--- config.mk ---
export PLATFORM = ihp-sg13g2
export DESIGN_NAME = seq_shift_add_multiplier
export DESIGN_NICKNAME = d
export VERILOG_FILES = /design/src/rtl/seq_shift_add_multiplier.sv
export SDC_FILE = /design/constraint.sdc
export NUM_CORES = 1
export LEC_CHECK = 0
export BUFFER_PORTS_ARGS = -buffer_cell sg13g2_buf_2
export CAP_MARGIN = 10
export CORE_MARGIN = 22
export CORE_UTILIZATION = 40
export CTS_CLUSTER_SIZE = 7
export DETAILED_ROUTE_END_ITERATION = 16
export GPL_TIMING_DRIVEN = 0
export PLACE_DENSITY_LB_ADDON = 0.2
export SKIP_LAST_GASP = 1
export SLEW_MARGIN = 20
export SYNTH_ARGS = -nofsm -noshare
export SYNTH_HDL_FRONTEND = slang
export SYNTH_SLANG_ARGS = --single-unit
export TNS_END_PERCENT = 10
--- constraint.sdc ---
create_clock -name clk -period 1.3 [get_ports clk]
set_clock_uncertainty 0.05 [all_clocks]
set_input_delay 0.26 -clock clk [delete_from_list [all_inputs] [get_ports clk]]
set_output_delay 0.26 -clock clk [all_outputs]
set_load 0.01 [all_outputs]
--- src/rtl/seq_shift_add_multiplier.sv ---
// Sequential shift-and-add multiplier, WIDTH x WIDTH -> 2*WIDTH bits.
// Runs one iteration per clock on the operand magnitudes. The sign is
// applied once, in the final cycle. It completes WIDTH+1 cycles after start
// is accepted, and emits a single-cycle done pulse with a registered product.
module seq_shift_add_multiplier #(
  parameter int WIDTH = 4
) (
  input  logic               clk,
  input  logic               rst_n,
  input  logic               start,
  input  logic               is_signed,
  input  logic [WIDTH-1:0]   A,
  input  logic [WIDTH-1:0]   B,
  output logic [2*WIDTH-1:0] P,
  output logic               busy,
  output logic               done
);

  localparam int CW = $clog2(WIDTH + 1);
  localparam logic [CW-1:0]    CNT_INIT = CW'(WIDTH);
  localparam logic [CW-1:0]    CNT_ONE  = CW'(1);
  localparam logic [WIDTH-1:0] ONE_W    = WIDTH'(1);

  typedef enum logic [1:0] {
    IDLE   = 2'd0,
    CALC   = 2'd1,
    FINISH = 2'd2
  } state_t;

  state_t               state_q, state_d;
  logic [WIDTH-1:0]     mcand_q, mcand_d;   // multiplicand magnitude
  logic [WIDTH-1:0]     mplr_q,  mplr_d;    // multiplier, shifts out LSB-first, low product bits shift in
  logic [WIDTH:0]       acc_q,   acc_d;     // upper accumulator with carry bit
  logic [CW-1:0]        cnt_q,   cnt_d;     // iterations remaining
  logic                 neg_q,   neg_d;     // result must be negated
  logic [2*WIDTH-1:0]   p_q,     p_d;
  logic                 done_q,  done_d;

  logic [WIDTH-1:0]     mag_a, mag_b;
  logic [WIDTH:0]       sum;
  logic [2*WIDTH-1:0]   raw;

  // Operand magnitudes. The most-negative value maps onto 2^(WIDTH-1) unsigned, which still fits.
  always_comb begin
    mag_a = (is_signed && A[WIDTH-1]) ? (~A + ONE_W) : A;
    mag_b = (is_signed && B[WIDTH-1]) ? (~B + ONE_W) : B;
  end

  // Next-state and datapath: latch in IDLE, add/shift in CALC, sign-fix in FINISH.
  always_comb begin
    state_d = state_q;
    mcand_d = mcand_q;
    mplr_d  = mplr_q;
    acc_d   = acc_q;
    cnt_d   = cnt_q;
    neg_d   = neg_q;
    p_d     = p_q;
    done_d  = 1'b0;
    sum     = acc_q;
    raw     = {acc_q[WIDTH-1:0], mplr_q};

    case (state_q)
      IDLE: begin
        if (start) begin
          mcand_d = mag_a;
          mplr_d  = mag_b;
          neg_d   = is_signed & (A[WIDTH-1] ^ B[WIDTH-1]);
          acc_d   = '0;
          cnt_d   = CNT_INIT;
          state_d = CALC;
        end
      end
      CALC: begin
        // The carry out of the add is kept in acc bit WIDTH, so the shift never loses it.
        if (mplr_q[0]) sum = acc_q + {1'b0, mcand_q};
        acc_d  = {1'b0, sum[WIDTH:1]};
        mplr_d = {sum[0], mplr_q[WIDTH-1:1]};
        cnt_d  = cnt_q - CNT_ONE;
        if (cnt_q == CNT_ONE) state_d = FINISH;
      end
      FINISH: begin
        p_d     = neg_q ? -raw : raw;
        done_d  = 1'b1;
        state_d = IDLE;
      end
      default: state_d = IDLE;
    endcase
  end

  // State and datapath registers with synchronous active-low reset.
  always_ff @(posedge clk) begin
    if (!rst_n) begin
      state_q <= IDLE;
      mcand_q <= '0;
      mplr_q  <= '0;
      acc_q   <= '0;
      cnt_q   <= '0;
      neg_q   <= 1'b0;
      p_q     <= '0;
      done_q  <= 1'b0;
    end else begin
      state_q <= state_d;
      mcand_q <= mcand_d;
      mplr_q  <= mplr_d;
      acc_q   <= acc_d;
      cnt_q   <= cnt_d;
      neg_q   <= neg_d;
      p_q     <= p_d;
      done_q  <= done_d;
    end
  end

  assign P    = p_q;
  assign done = done_q;
  assign busy = (state_q != IDLE);

endmodule
==> qor.yml, run 1 <==
hold_path:
  min_to: "acc_q[0]"
  beginning_of_the_worst_hold_path: "rst_n"
  timing.hold.worst_path_depth: 3
  worstHoldPathType: "input pin to register"
final_layout:
  area_growth_from_synthesis_to_final_layout_pct: 19.9
  layout.cells.non_filler: 237
  final_net_count: 250
  inserted_diodes: 0
  final_layout_size_suffix_gt1_share_pct: 15.2
synth:
  synth_area_per_cell_um2: 16.2
  mappedNetlistArea_um2: 2780
  synth_cell_types: 29
  postSynthRegisterBits: 27
  synth_sequential_area_ratio_pct: 47.6
  yosys-top-cells-area: "sg13g2_dfrbpq_1 48%, sg13g2_o21ai_1 6.5%, sg13g2_xor2_1 5.2%, sg13g2_xnor2_1 4.7%, sg13g2_a21oi_1 4.2%"
  post_synthesis_cell_type_with_the_largest_combined_area: "sg13g2_dfrbpq_1"
  synth.yosys.warnings: 1
  postSynthCellCount: 172
  post-synth-top-area-fraction_pct: 47.6
grt:
  globalRouteOverflowTotal: 0
  grt_first_pass_wirelength_um: 7880
  grt_start_max_net_pins: 9
  globalRoutemetal3Util_pct: 7.35
  groute.layer.metal4.usage_pct: 0
  initial_antenna_violation_count: 0
  grt-busiest-layer: "Metal2"
  grt_usage_pct: 4.39
  grt_util_metal2_pct: 10.6
  grt_pass1_vias: 1350
place:
  hpwl_dp_um: 3860
  dpl.cell_count: 226
  finalWeightedCongestion: 0.532
  io_buffer_count: 21
timing:
  share_of_the_clock_period_used_by_the_worst_path_pct: 96.4
  report.final.hold_viol_count: 0
  max_slew.worst_pin.slew_ps: 201
  time_the_worst_path_needs_with_i_o_delays_and_setup_ps: 1250
  slew_headroom_pct: 92.0
  setup-violations-final: 0
  grt_setup_unrepaired: "yes"
  worst_hold_slack_ps: 204
  slew_viol_final: 0
  fanout_violations: 0
  maxClockFrequency_ghz: 0.798
cts:
  max-clock-path-buffers: 2
  cts-htree-levels: 2
  tritoncts: "built"
  cts_sinks: 27
  cts_hold_repair.buffers: 0
  cts_made_buffers: 5
  clock_tree.root_cell: "sg13g2_buf_4"
  clk-insertion-delay-late_ps: 200
  clk_pin_slew_worst_paths_ps: 50
setup_path:
  criticalPathCategory: "register to register"
  start_kind: "register"
  critical_path_required_ps: 1310
  rr_startpoint: "state_q[0]"
  crit-reg2reg-capture: "acc_q[2]"
  critPathMaxFanout: 8
  worst-r2r-setup-slack_ps: 50
  cp_data_arrival_time_ps: 1260
  worst_setup_path_end_kind: "register"
  rr_worst_depth: 7
die:
  nWellTaps: 0
  die_y_um: 127
  dieWidth_um: 127
  floorplan.initialDensity_pct: 42.1
  design.portCount: 22
  core_um2: 6590
  placement_rows: 21
  die-area_um2: 16200
routing:
  drtIter0Drc: 52
  vias: 1292
  drt-pass1-iter-count: 5
  drtAntennaViolNets: 0
  routed_via_density: 5.45
  routed_wl_um: 4980
  metal2Wirelength_um: 2460
  detail_route.drc_violations: 0
  wl_per_cell_um: 21.0
  detailroute.wirelength.metal4_um: 134
  metal3RoutedLength_um: 2380
pwr:
  switching_share_pct: 18.1
  power_frac_comb_pct: 12.4
  pint_uw: 1420
  p_leak_uw: 0.210
  p_sw_uw: 312
  worst_ir_drop_vdd_uv: 5600
  power_density_nw_per_um2: 519
  share_of_total_power_in_the_clock_network_pct: 18.4
  seq_power_share_pct: 69.1
status:
  outcome: "finished clean"
job:
  cap_violations: 0
[kinds of logic (layout without fill, tap and decap cells)]
logic type | after synthesis | after routing | synth area share, %
AND/OR/NAND/NOR | 68 | 68 | 21.6
AO/OA/AOI/OAI | 43 | 43 | 15.3
flip-flops | 27 | 27 | 47.6
XOR/XNOR | 19 | 19 | 9.93
buffers and inverters | 14 | 53 | 5.29
other | 1 | 27 | 0.261
[worst max-delay path by stage]
stage / startpoint / to / cells past startpoint
floorplan: mplr_q[1] / P[6] / 5
global placement: start / acc_q[2] / 5
detailed placement: state_q[0] / acc_q[2] / 7
CTS: state_q[0] / mcand_q[2] / 8
global route: state_q[0] / acc_q[2] / 7
finish: state_q[0] / acc_q[2] / 7
[cell usage after synthesis]
| master | count |
|---|---|
| sg13g2_nor2_1 | 13 |
| sg13g2_and3_1 | 3 |
| sg13g2_a21oi_1 | 13 |
| sg13g2_buf_2 | 2 |
| sg13g2_nand2_1 | 14 |
| sg13g2_o21ai_1 | 20 |
| sg13g2_or3_1 | 1 |
| sg13g2_and2_1 | 3 |
| sg13g2_buf_16 | 1 |
| sg13g2_inv_1 | 7 |
| sg13g2_or4_1 | 1 |
| sg13g2_a221oi_1 | 4 |
| sg13g2_buf_8 | 1 |
| sg13g2_nor2_2 | 2 |
| sg13g2_nand4_1 | 1 |
| sg13g2_a22oi_1 | 4 |
| sg13g2_xnor2_1 | 9 |
| sg13g2_nor2b_2 | 1 |
| sg13g2_tiehi | 1 |
| sg13g2_a21o_1 | 2 |
| sg13g2_nand3_1 | 7 |
| sg13g2_dfrbpq_1 | 27 |
| sg13g2_nor2b_1 | 5 |
| sg13g2_nor3_1 | 8 |
| sg13g2_xor2_1 | 10 |
| sg13g2_buf_1 | 3 |
| sg13g2_nor4_1 | 1 |
| sg13g2_nand2b_1 | 4 |
| sg13g2_or2_1 | 4 |
[metrics by stage]
stage	TNS [ps]	utilization, %	cell area [µm²]	total power, µW	setup slack, ps
2_1_floorplan	0	-	2970	1350	326
3_3_place_gp	0	47.9	3160	1410	177
3_5_place_dp	-281	48.7	3210	1420	-119
4_1_cts	-9.32	50.0	3290	1740	-5.25
5_1_grt	-88.1	50.5	3330	1800	-37.4
6_report	0	50.5	3330	1730	46.9
[what timing repair did]
action	4_1_cts	5_1_grt
setup buffers	1	4
gates resized for setup	1	2
endpoints found under the setup margin	8	12
pin swaps	1	2
[layer usage]
metal | vias up | part of all wire, %
Metal2 | 555 | 49
Metal4 | 0 | 2.7
Metal5 | - | 0
Metal3 | 18 | 48
Metal1 | 719 | -
[cells in the final DEF (no fill, tap or decap), drive strengths merged, types with 6 or more instances in the layout]
| cell | Yosys | routed |
|---|---|---|
| xor2 | 10 | 10 |
| nand2 | 14 | 14 |
| nor2b | 6 | 6 |
| buf | 7 | 45 |
| nor3 | 8 | 8 |
| a21oi | 13 | 13 |
| xnor2 | 9 | 9 |
| o21ai | 20 | 20 |
| inv | 7 | 8 |
| nand3 | 7 | 7 |
| dfrbpq | 27 | 27 |
| nor2 | 15 | 15 |
| tiehi | 1 | 27 |
[power groups by stage]
stage                     Combinational [µW]  Sequential (µW)  Clock, µW
final                                    215             1200        318
after global routing                     238             1200        360
after CTS                                209             1190        334
after detailed placement                 207             1210          0
after global placement                   198             1210          0
after floorplan                          148             1200          0
[critical path, stage by stage (launching register included)]
cell	delay [ps]
sg13g2_dfrbpq_1	210
sg13g2_buf_16	80
sg13g2_buf_1	140
sg13g2_o21ai_1	180
sg13g2_buf_8	120
sg13g2_buf_2	120
sg13g2_a21oi_1	80
sg13g2_a221oi_1	130
[sequential cells by signal, summed over array words and instances, names as in the netlist]
register,count
neg_q,1
cnt_q,3
done,1
P,8
state_q,2
mcand_q,4
mplr_q,4
acc_q,4
[cell type report]
| type | count | area [µm²] |
|---|---|---|
| repair buffers | 33 | 281 |
| plain buffers | 7 | 109 |
| flip-flops and latches | 27 | 1320 |
| inverters | 7 | 38.1 |
| clock buffers | 5 | 72.6 |
| multi-input cells | 130 | 1300 |
| fillers | 428 | 3260 |
| clock inverters | 1 | 5.44 |
| tie cells | 27 | 196 |
Note: power is estimated with default switching activity, not from simulation.
==> run 2: changes to the inputs <==
--- a/config.mk
+++ b/config.mk
@@ -8,7 +8,7 @@
 export BUFFER_PORTS_ARGS = -buffer_cell sg13g2_buf_2
 export CAP_MARGIN = 10
 export CORE_MARGIN = 22
-export CORE_UTILIZATION = 40
+export CORE_UTILIZATION = 55
 export CTS_CLUSTER_SIZE = 7
 export DETAILED_ROUTE_END_ITERATION = 16
 export GPL_TIMING_DRIVEN = 0
==> qor.yml, run 2 (synthesis gave the netlist of run 1 again) <==
cts:
  max-clock-path-buffers: 2  # unchanged
  cts_made_buffers: 5  # unchanged
  cts-htree-levels: 2  # unchanged
  clk_pin_slew_worst_paths_ps: 50  # about the same
  clock_tree.root_cell: "sg13g2_buf_4"  # unchanged
  clk-insertion-delay-late_ps: 200  # about the same
  cts_hold_repair.buffers: 0  # unchanged
  cts_sinks: 27  # unchanged
  tritoncts: "built"  # unchanged
grt:
  globalRouteOverflowTotal: 0  # unchanged
  grt_pass1_vias: 1339  # was 1,350
  grt_usage_pct: 5.70  # was 4.39%
  grt_first_pass_wirelength_um: 8040  # was 7880 µm
  grt_start_max_net_pins: 9  # unchanged
  initial_antenna_violation_count: 0  # unchanged
die:
  die_y_um: 115  # was 127 µm
  nWellTaps: 0  # unchanged
  core_um2: 4800  # was 6590 µm²
  placement_rows: 18  # was 21
  die-area_um2: 13200  # was 16,200 µm²
  dieWidth_um: 115  # was 127 µm
  floorplan.initialDensity_pct: 57.9  # was 42.1%
  design.portCount: 22  # unchanged
setup_path:
  critical_path_required_ps: 1330  # was 1310 ps
  rr_worst_depth: 8  # was 7
  worst-path-buf-inv: 4  # unchanged
  criticalPathCategory: "register to register"  # unchanged
  cpPeakStageDelay_ps: 210  # about the same
  crit-reg2reg-capture: "mcand_q[2]"  # was acc_q[2]
  timing.critical_path.max_delay_family: "buffers and inverters"  # unchanged
  worst-r2r-setup-slack_ps: 90  # was 50 ps
  critical-path-slowest-cell: "sg13g2_dfrbpq_1"  # unchanged
  cp_data_arrival_time_ps: 1250  # was 1260 ps
  critPathMostFrequentCell: "sg13g2_buf_2"
  rr_startpoint: "state_q[0]"  # unchanged
  start_kind: "register"  # unchanged
  worst_setup_path_end_kind: "register"  # unchanged
  critPathMaxFanout: 8  # unchanged
  crit_chain: "buf_16, buf_2, nor2_2, nand2_1, buf_2, buf_2, o21ai_1, and2_1"  # was buf_16, buf_1, o21ai_1, buf_8, buf_2, a21oi_1, a221oi_1
timing:
  share_of_the_clock_period_used_by_the_worst_path_pct: 93.3  # was 96.4%
  report.final.hold_viol_count: 0  # unchanged
  grt_setup_unrepaired: "yes"  # unchanged
  time_the_worst_path_needs_with_i_o_delays_and_setup_ps: 1210  # was 1250 ps
  setup-violations-final: 0  # unchanged
  worst_hold_slack_ps: 209  # was 204 ps
  slew_viol_final: 0  # unchanged
  fanout_violations: 0  # unchanged
  maxClockFrequency_ghz: 0.825  # was 0.798 GHz
  max_slew.worst_pin.slew_ps: 195  # was 201 ps
  slew_headroom_pct: 92.2  # was 92.0%
final_layout:
  largest_reg_flops: 8  # unchanged
  final_net_count: 246  # was 250
  inserted_diodes: 0  # unchanged
  design_area_um2: 3300  # was 3330 µm²
  fill_cells: 229  # was 428
  area_growth_from_synthesis_to_final_layout_pct: 18.7  # was 19.9%
  final_layout_size_suffix_gt1_share_pct: 15.5  # was 15.2%
  multiInputGateArea_um2: 1300  # about the same
  layout.cells.most_common_list: "27 x sg13g2_dfrbpq_1, 27 x sg13g2_tiehi, 26 x sg13g2_buf_2"  # was 27 x sg13g2_dfrbpq_1, 27 x sg13g2_tiehi, 25 x sg13g2_buf_2
  layout.area.seq_um2: 1320  # unchanged
  layout.core_utilization_pct: 68.7  # was 50.5%
pwr:
  share_of_total_power_in_the_clock_network_pct: 18.2  # was 18.4%
  seq_power_share_pct: 69.4  # was 69.1%
  p_leak_uw: 0.113  # was 0.210 µW
  switching_share_pct: 17.8  # was 18.1%
  power_density_nw_per_um2: 522  # was 519 nW/µm²
  p_sw_uw: 307  # was 312 µW
  worst_ir_drop_vdd_uv: 12200  # was 5600 µV
  power_frac_comb_pct: 12.4  # about the same
  power.total_uw: 1720  # was 1730 µW
  pint_uw: 1420  # about the same
hold_path:
  timing.hold.worst_path_depth: 3  # unchanged
  beginning_of_the_worst_hold_path: "rst_n"  # unchanged
  min_to: "acc_q[0]"  # unchanged
  worstHoldPathType: "input pin to register"  # unchanged
status:
  outcome: "finished clean"  # unchanged
routing:
  wl_per_cell_um: 20.9  # was 21.0 µm
  drt-pass1-iter-count: 4  # was 5
  vias: 1319  # was 1,292
  drtAntennaViolNets: 0  # unchanged
  routed_wl_um: 4880  # was 4980 µm
  routed_via_density: 5.66  # was 5.45
  detail_route.drc_violations: 0  # unchanged
  drtIter0Drc: 106  # was 52
place:
  postPlaceCellArea_um2: 3210  # unchanged
  finalWeightedCongestion: 0.523  # was 0.532
  io_buffer_count: 21  # unchanged
  hpwl_dp_um: 3960  # was 3860 µm
job:
  cap_violations: 0  # unchanged
## run 2: changes by cell type in the layout (fill, tap and decap cells not counted), sizes merged
cell,previous run,this run
buf,45,41
## run 2: stage by stage
step / TNS, ps / setup slack, ps / cells
3_5_place_dp: -195 / -89.3 / 226
4_1_cts: -0.365 / -0.365 / 233
6_report: 0 / 87.6 / 233
3_3_place_gp: 0 / 197 / 219
5_1_grt: -6.59 / -6.59 / 233
2_1_floorplan: 0 / 326 / 198
## run 2: worst reg2reg max path: stages (launching register included)
cell and delay, ps:
sg13g2_dfrbpq_1 210, sg13g2_buf_16 80, sg13g2_buf_2 110, sg13g2_nor2_2 90, sg13g2_nand2_1 110, sg13g2_buf_2 110, sg13g2_buf_2 110, sg13g2_o21ai_1 120
sg13g2_and2_1 110
## run 2: power by group through the flow
stage | registers, µW | logic (µW) | clock network, µW
finish | 1200 | 213 | 314
global route | 1200 | 238 | 357
CTS | 1200 | 209 | 326
floorplan | 1200 | 148 | 0
global placement | 1210 | 193 | 0
detailed placement | 1210 | 207 | 0
## run 2: final cells by class
cell class / instances / share of cell area [%]
clock inverters: 1 / 0.165
clock buffers: 5 / 2.20
inverters: 7 / 1.16
tie cells: 27 / 5.94
repair buffers: 29 / 7.70
flip-flops and latches: 27 / 40.1
multi-input cells: 130 / 39.4
plain buffers: 7 / 3.30
## run 2: what timing repair did
item | 4_1_cts | 5_1_grt
resized for setup | 0 | 3
pin swaps | 1 | 1
setup buffers | 1 | 0
gates cloned | 0 | 0
endpoints found under the setup margin | 6 | 18
## run 2: worst max path at each step
stage | depth (start not counted) | startpoint | slack (ps) | to
6_report | 8 | state_q[0] | 90 | mcand_q[2]
5_1_grt | 7 | state_q[0] | -7 | acc_q[2]
4_1_cts | 8 | state_q[0] | -0.4 | mplr_q[2]
3_5_place_dp | 7 | state_q[0] | -90 | acc_q[2]
3_3_place_gp | 5 | start | 200 | acc_q[2]
2_1_floorplan | 5 | mplr_q[1] | 330 | P[6]
## run 2: routing by layer
metal | vias to the layer above | GRT usage, % | wire, µm
Metal5 | - | 0 | 0
Metal4 | 0 | 0.603 | 284
Metal3 | 43 | 8.20 | 2060
Metal2 | 566 | 15.0 | 2540
Metal1 | 710 | - | -
==> run 3: changes to the inputs <==
--- a/config.mk
+++ b/config.mk
@@ -13,6 +13,7 @@
 export DETAILED_ROUTE_END_ITERATION = 16
 export GPL_TIMING_DRIVEN = 0
 export PLACE_DENSITY_LB_ADDON = 0.2
+export SETUP_SLACK_MARGIN = 0.1
 export SKIP_LAST_GASP = 1
 export SLEW_MARGIN = 20
 export SYNTH_ARGS = -nofsm -noshare
==> qor.yml, run 3 (synthesis gave the netlist of run 1 again) <==
final_layout:
  inserted_diodes: 0  # unchanged
  layout.cells.most_common_list: "27 x sg13g2_dfrbpq_1, 27 x sg13g2_tiehi, 25 x sg13g2_buf_2"  # was 27 x sg13g2_dfrbpq_1, 27 x sg13g2_tiehi, 26 x sg13g2_buf_2
  largest_reg_flops: 8  # unchanged
  fill_cells: 224  # was 229
  design_area_um2: 3340  # was 3300 µm²
  final_layout_size_suffix_gt1_share_pct: 16.1  # was 15.5%
  area_growth_from_synthesis_to_final_layout_pct: 20.1  # was 18.7%
  final_net_count: 249  # was 246
pwr:
  worst_ir_drop_vdd_uv: 3180  # was 12,200 µV
  p_leak_uw: 0.112  # was 0.113 µW
  power_density_nw_per_um2: 519  # was 522 nW/µm²
  power.total_uw: 1730  # was 1720 µW
timing:
  slew_viol_final: 0  # unchanged
  setup-violations-final: 0  # unchanged
  share_of_the_clock_period_used_by_the_worst_path_pct: 92.0  # was 93.3%
  grt_setup_unrepaired: "yes"  # unchanged
  time_the_worst_path_needs_with_i_o_delays_and_setup_ps: 1200  # was 1210 ps
  maxClockFrequency_ghz: 0.836  # was 0.825 GHz
  report.final.hold_viol_count: 0  # unchanged
  max_slew.worst_pin.slew_ps: 192  # was 195 ps
  fanout_violations: 0  # unchanged
  slew_headroom_pct: 92.3  # was 92.2%
grt:
  grt_start_max_net_pins: 9  # unchanged
  globalRoutemetal3Util_pct: 8.25  # was 8.20%
  grt_first_pass_wirelength_um: 8040  # unchanged
  grt-busiest-layer: "Metal2"  # unchanged
  initial_antenna_violation_count: 0  # unchanged
  grt_usage_pct: 5.70  # about the same
  globalRouteOverflowTotal: 0  # unchanged
  grt_util_metal2_pct: 14.8  # was 15.0%
  grt_pass1_vias: 1353  # was 1,339
  groute.layer.metal4.usage_pct: 0.716  # was 0.603%
die:
  die_y_um: 115  # unchanged
  core_um2: 4800  # unchanged
  nWellTaps: 0  # unchanged
  dieWidth_um: 115  # unchanged
  floorplan.initialDensity_pct: 57.9  # unchanged
  design.portCount: 22  # unchanged
  die-area_um2: 13200  # unchanged
  placement_rows: 18  # unchanged
setup_path:
  crit-reg2reg-capture: "acc_q[2]"  # was mcand_q[2]
  critPathMaxFanout: 8  # unchanged
  rr_startpoint: "state_q[0]"  # unchanged
  cp_data_arrival_time_ps: 1210  # was 1250 ps
  rr_worst_depth: 7  # was 8
  critical_path_required_ps: 1310  # was 1330 ps
  worstSetupStartpoint: "state_q[0]"  # unchanged
  start_kind: "register"  # unchanged
  worst_setup_path_end_kind: "register"  # unchanged
  worst-r2r-setup-slack_ps: 100  # was 90 ps
  criticalPathCategory: "register to register"  # unchanged
  critical_path.endpoint: "acc_q[2]"  # was mcand_q[2]
place:
  io_buffer_count: 21  # unchanged
  hpwl_dp_um: 3960  # unchanged
  finalWeightedCongestion: 0.523  # unchanged
  postPlaceCellArea_um2: 3210  # unchanged
cts:
  max-clock-path-buffers: 2  # unchanged
  clk-insertion-delay-late_ps: 200  # about the same
  tritoncts: "built"  # unchanged
  cts_sinks: 27  # unchanged
  clock_tree.root_cell: "sg13g2_buf_4"  # unchanged
  cts-htree-levels: 2  # unchanged
  clk_pin_slew_worst_paths_ps: 50  # about the same
  cts_made_buffers: 5  # unchanged
routing:
  routed_wl_um: 4990  # was 4880 µm
  drt-pass1-iter-count: 4  # unchanged
  drtIter0Drc: 112  # was 106
  drtAntennaViolNets: 0  # unchanged
  detail_route.drc_violations: 0  # unchanged
  wl_per_cell_um: 21.1  # was 20.9 µm
  vias: 1352  # was 1,319
  routed_via_density: 5.73  # was 5.66
hold_path:
  worstHoldPathType: "input pin to register"  # unchanged
status:
  outcome: "finished clean"  # unchanged
job:
  cap_violations: 0  # unchanged
run 3: cell types whose count changed in the layout (fill, tap and decap cells not counted):
cell,before,now
sg13g2_buf_1,8,11
sg13g2_buf_2,26,25
sg13g2_buf_4,5,6
sg13g2_nand2_1,14,13
sg13g2_nand2_2,0,1
sg13g2_nor3_1,8,7
sg13g2_nor3_2,0,1
run 3: layout make-up:
class                   count  area (µm²)  area share (%)
flip-flops and latches     27        1320            39.6
clock inverters             1        5.44           0.163
inverters                   7        38.1            1.14
repair buffers             32         281            8.43
tie cells                  27         196            5.87
clock buffers               5        72.6            2.18
plain buffers               7         109            3.26
multi-input cells         130        1310            39.3
run 3: how the worst min path moves through the flow:
stage | endpoint | slack (ps) | start | depth (start not counted)
final | acc_q[0] | 210 | rst_n | 3
after CTS | acc_q[0] | 200 | rst_n | 3
after floorplan | mcand_q[0] | 250 | mcand_q[0] | 2
after detailed placement | P[0] | 250 | P[0] | 2
after global placement | P[0] | 240 | P[0] | 2
after global routing | acc_q[0] | 220 | rst_n | 3
run 3: critical path, stage by stage, from the launching register on:
cell and delay [ps]:
sg13g2_dfrbpq_1 210, sg13g2_buf_16 80, sg13g2_buf_2 110, sg13g2_o21ai_1 180, sg13g2_buf_8 120, sg13g2_buf_4 110, sg13g2_nand2_1 60, sg13g2_a221oi_1 140
run 3: per-stage QoR:
stage | utilization [%] | std cells | hold WS [ps] | TNS (ps) | setup WS [ps]
3_5_place_dp | 66.8 | 226 | 253 | -195 | -89.3
3_3_place_gp | 65.8 | 219 | 242 | 0 | 197
6_report | 69.5 | 236 | 211 | 0 | 104
5_1_grt | 69.5 | 236 | 218 | 0 | 20.4
4_1_cts | 68.8 | 233 | 202 | 0 | 109
2_1_floorplan | - | 198 | 247 | 0 | 326
run 3: where the power goes:
| part | switching (µW) | total, µW | internal [µW] |
|---|---|---|---|
| clock network | 172 | 316 | 145 |
| registers | 26.3 | 1200 | 1170 |
| logic | 115 | 218 | 103 |
run 3: timing repair:
| action | 4_1_cts | 5_1_grt |
|---|---|---|
| hold endpoints to repair | 0 | 0 |
| pin swaps | 1 | 2 |
| setup buffers | 1 | 3 |
| hold buffers | 0 | 0 |
| resized for setup | 4 | 2 |
| endpoints found under the setup margin | 18 | 17 |
run 3: per-layer routing:
layer	up-vias	routed length (µm)
Metal5	-	0
Metal1	716	-
Metal3	45	2090
Metal2	591	2580
Metal4	0	312
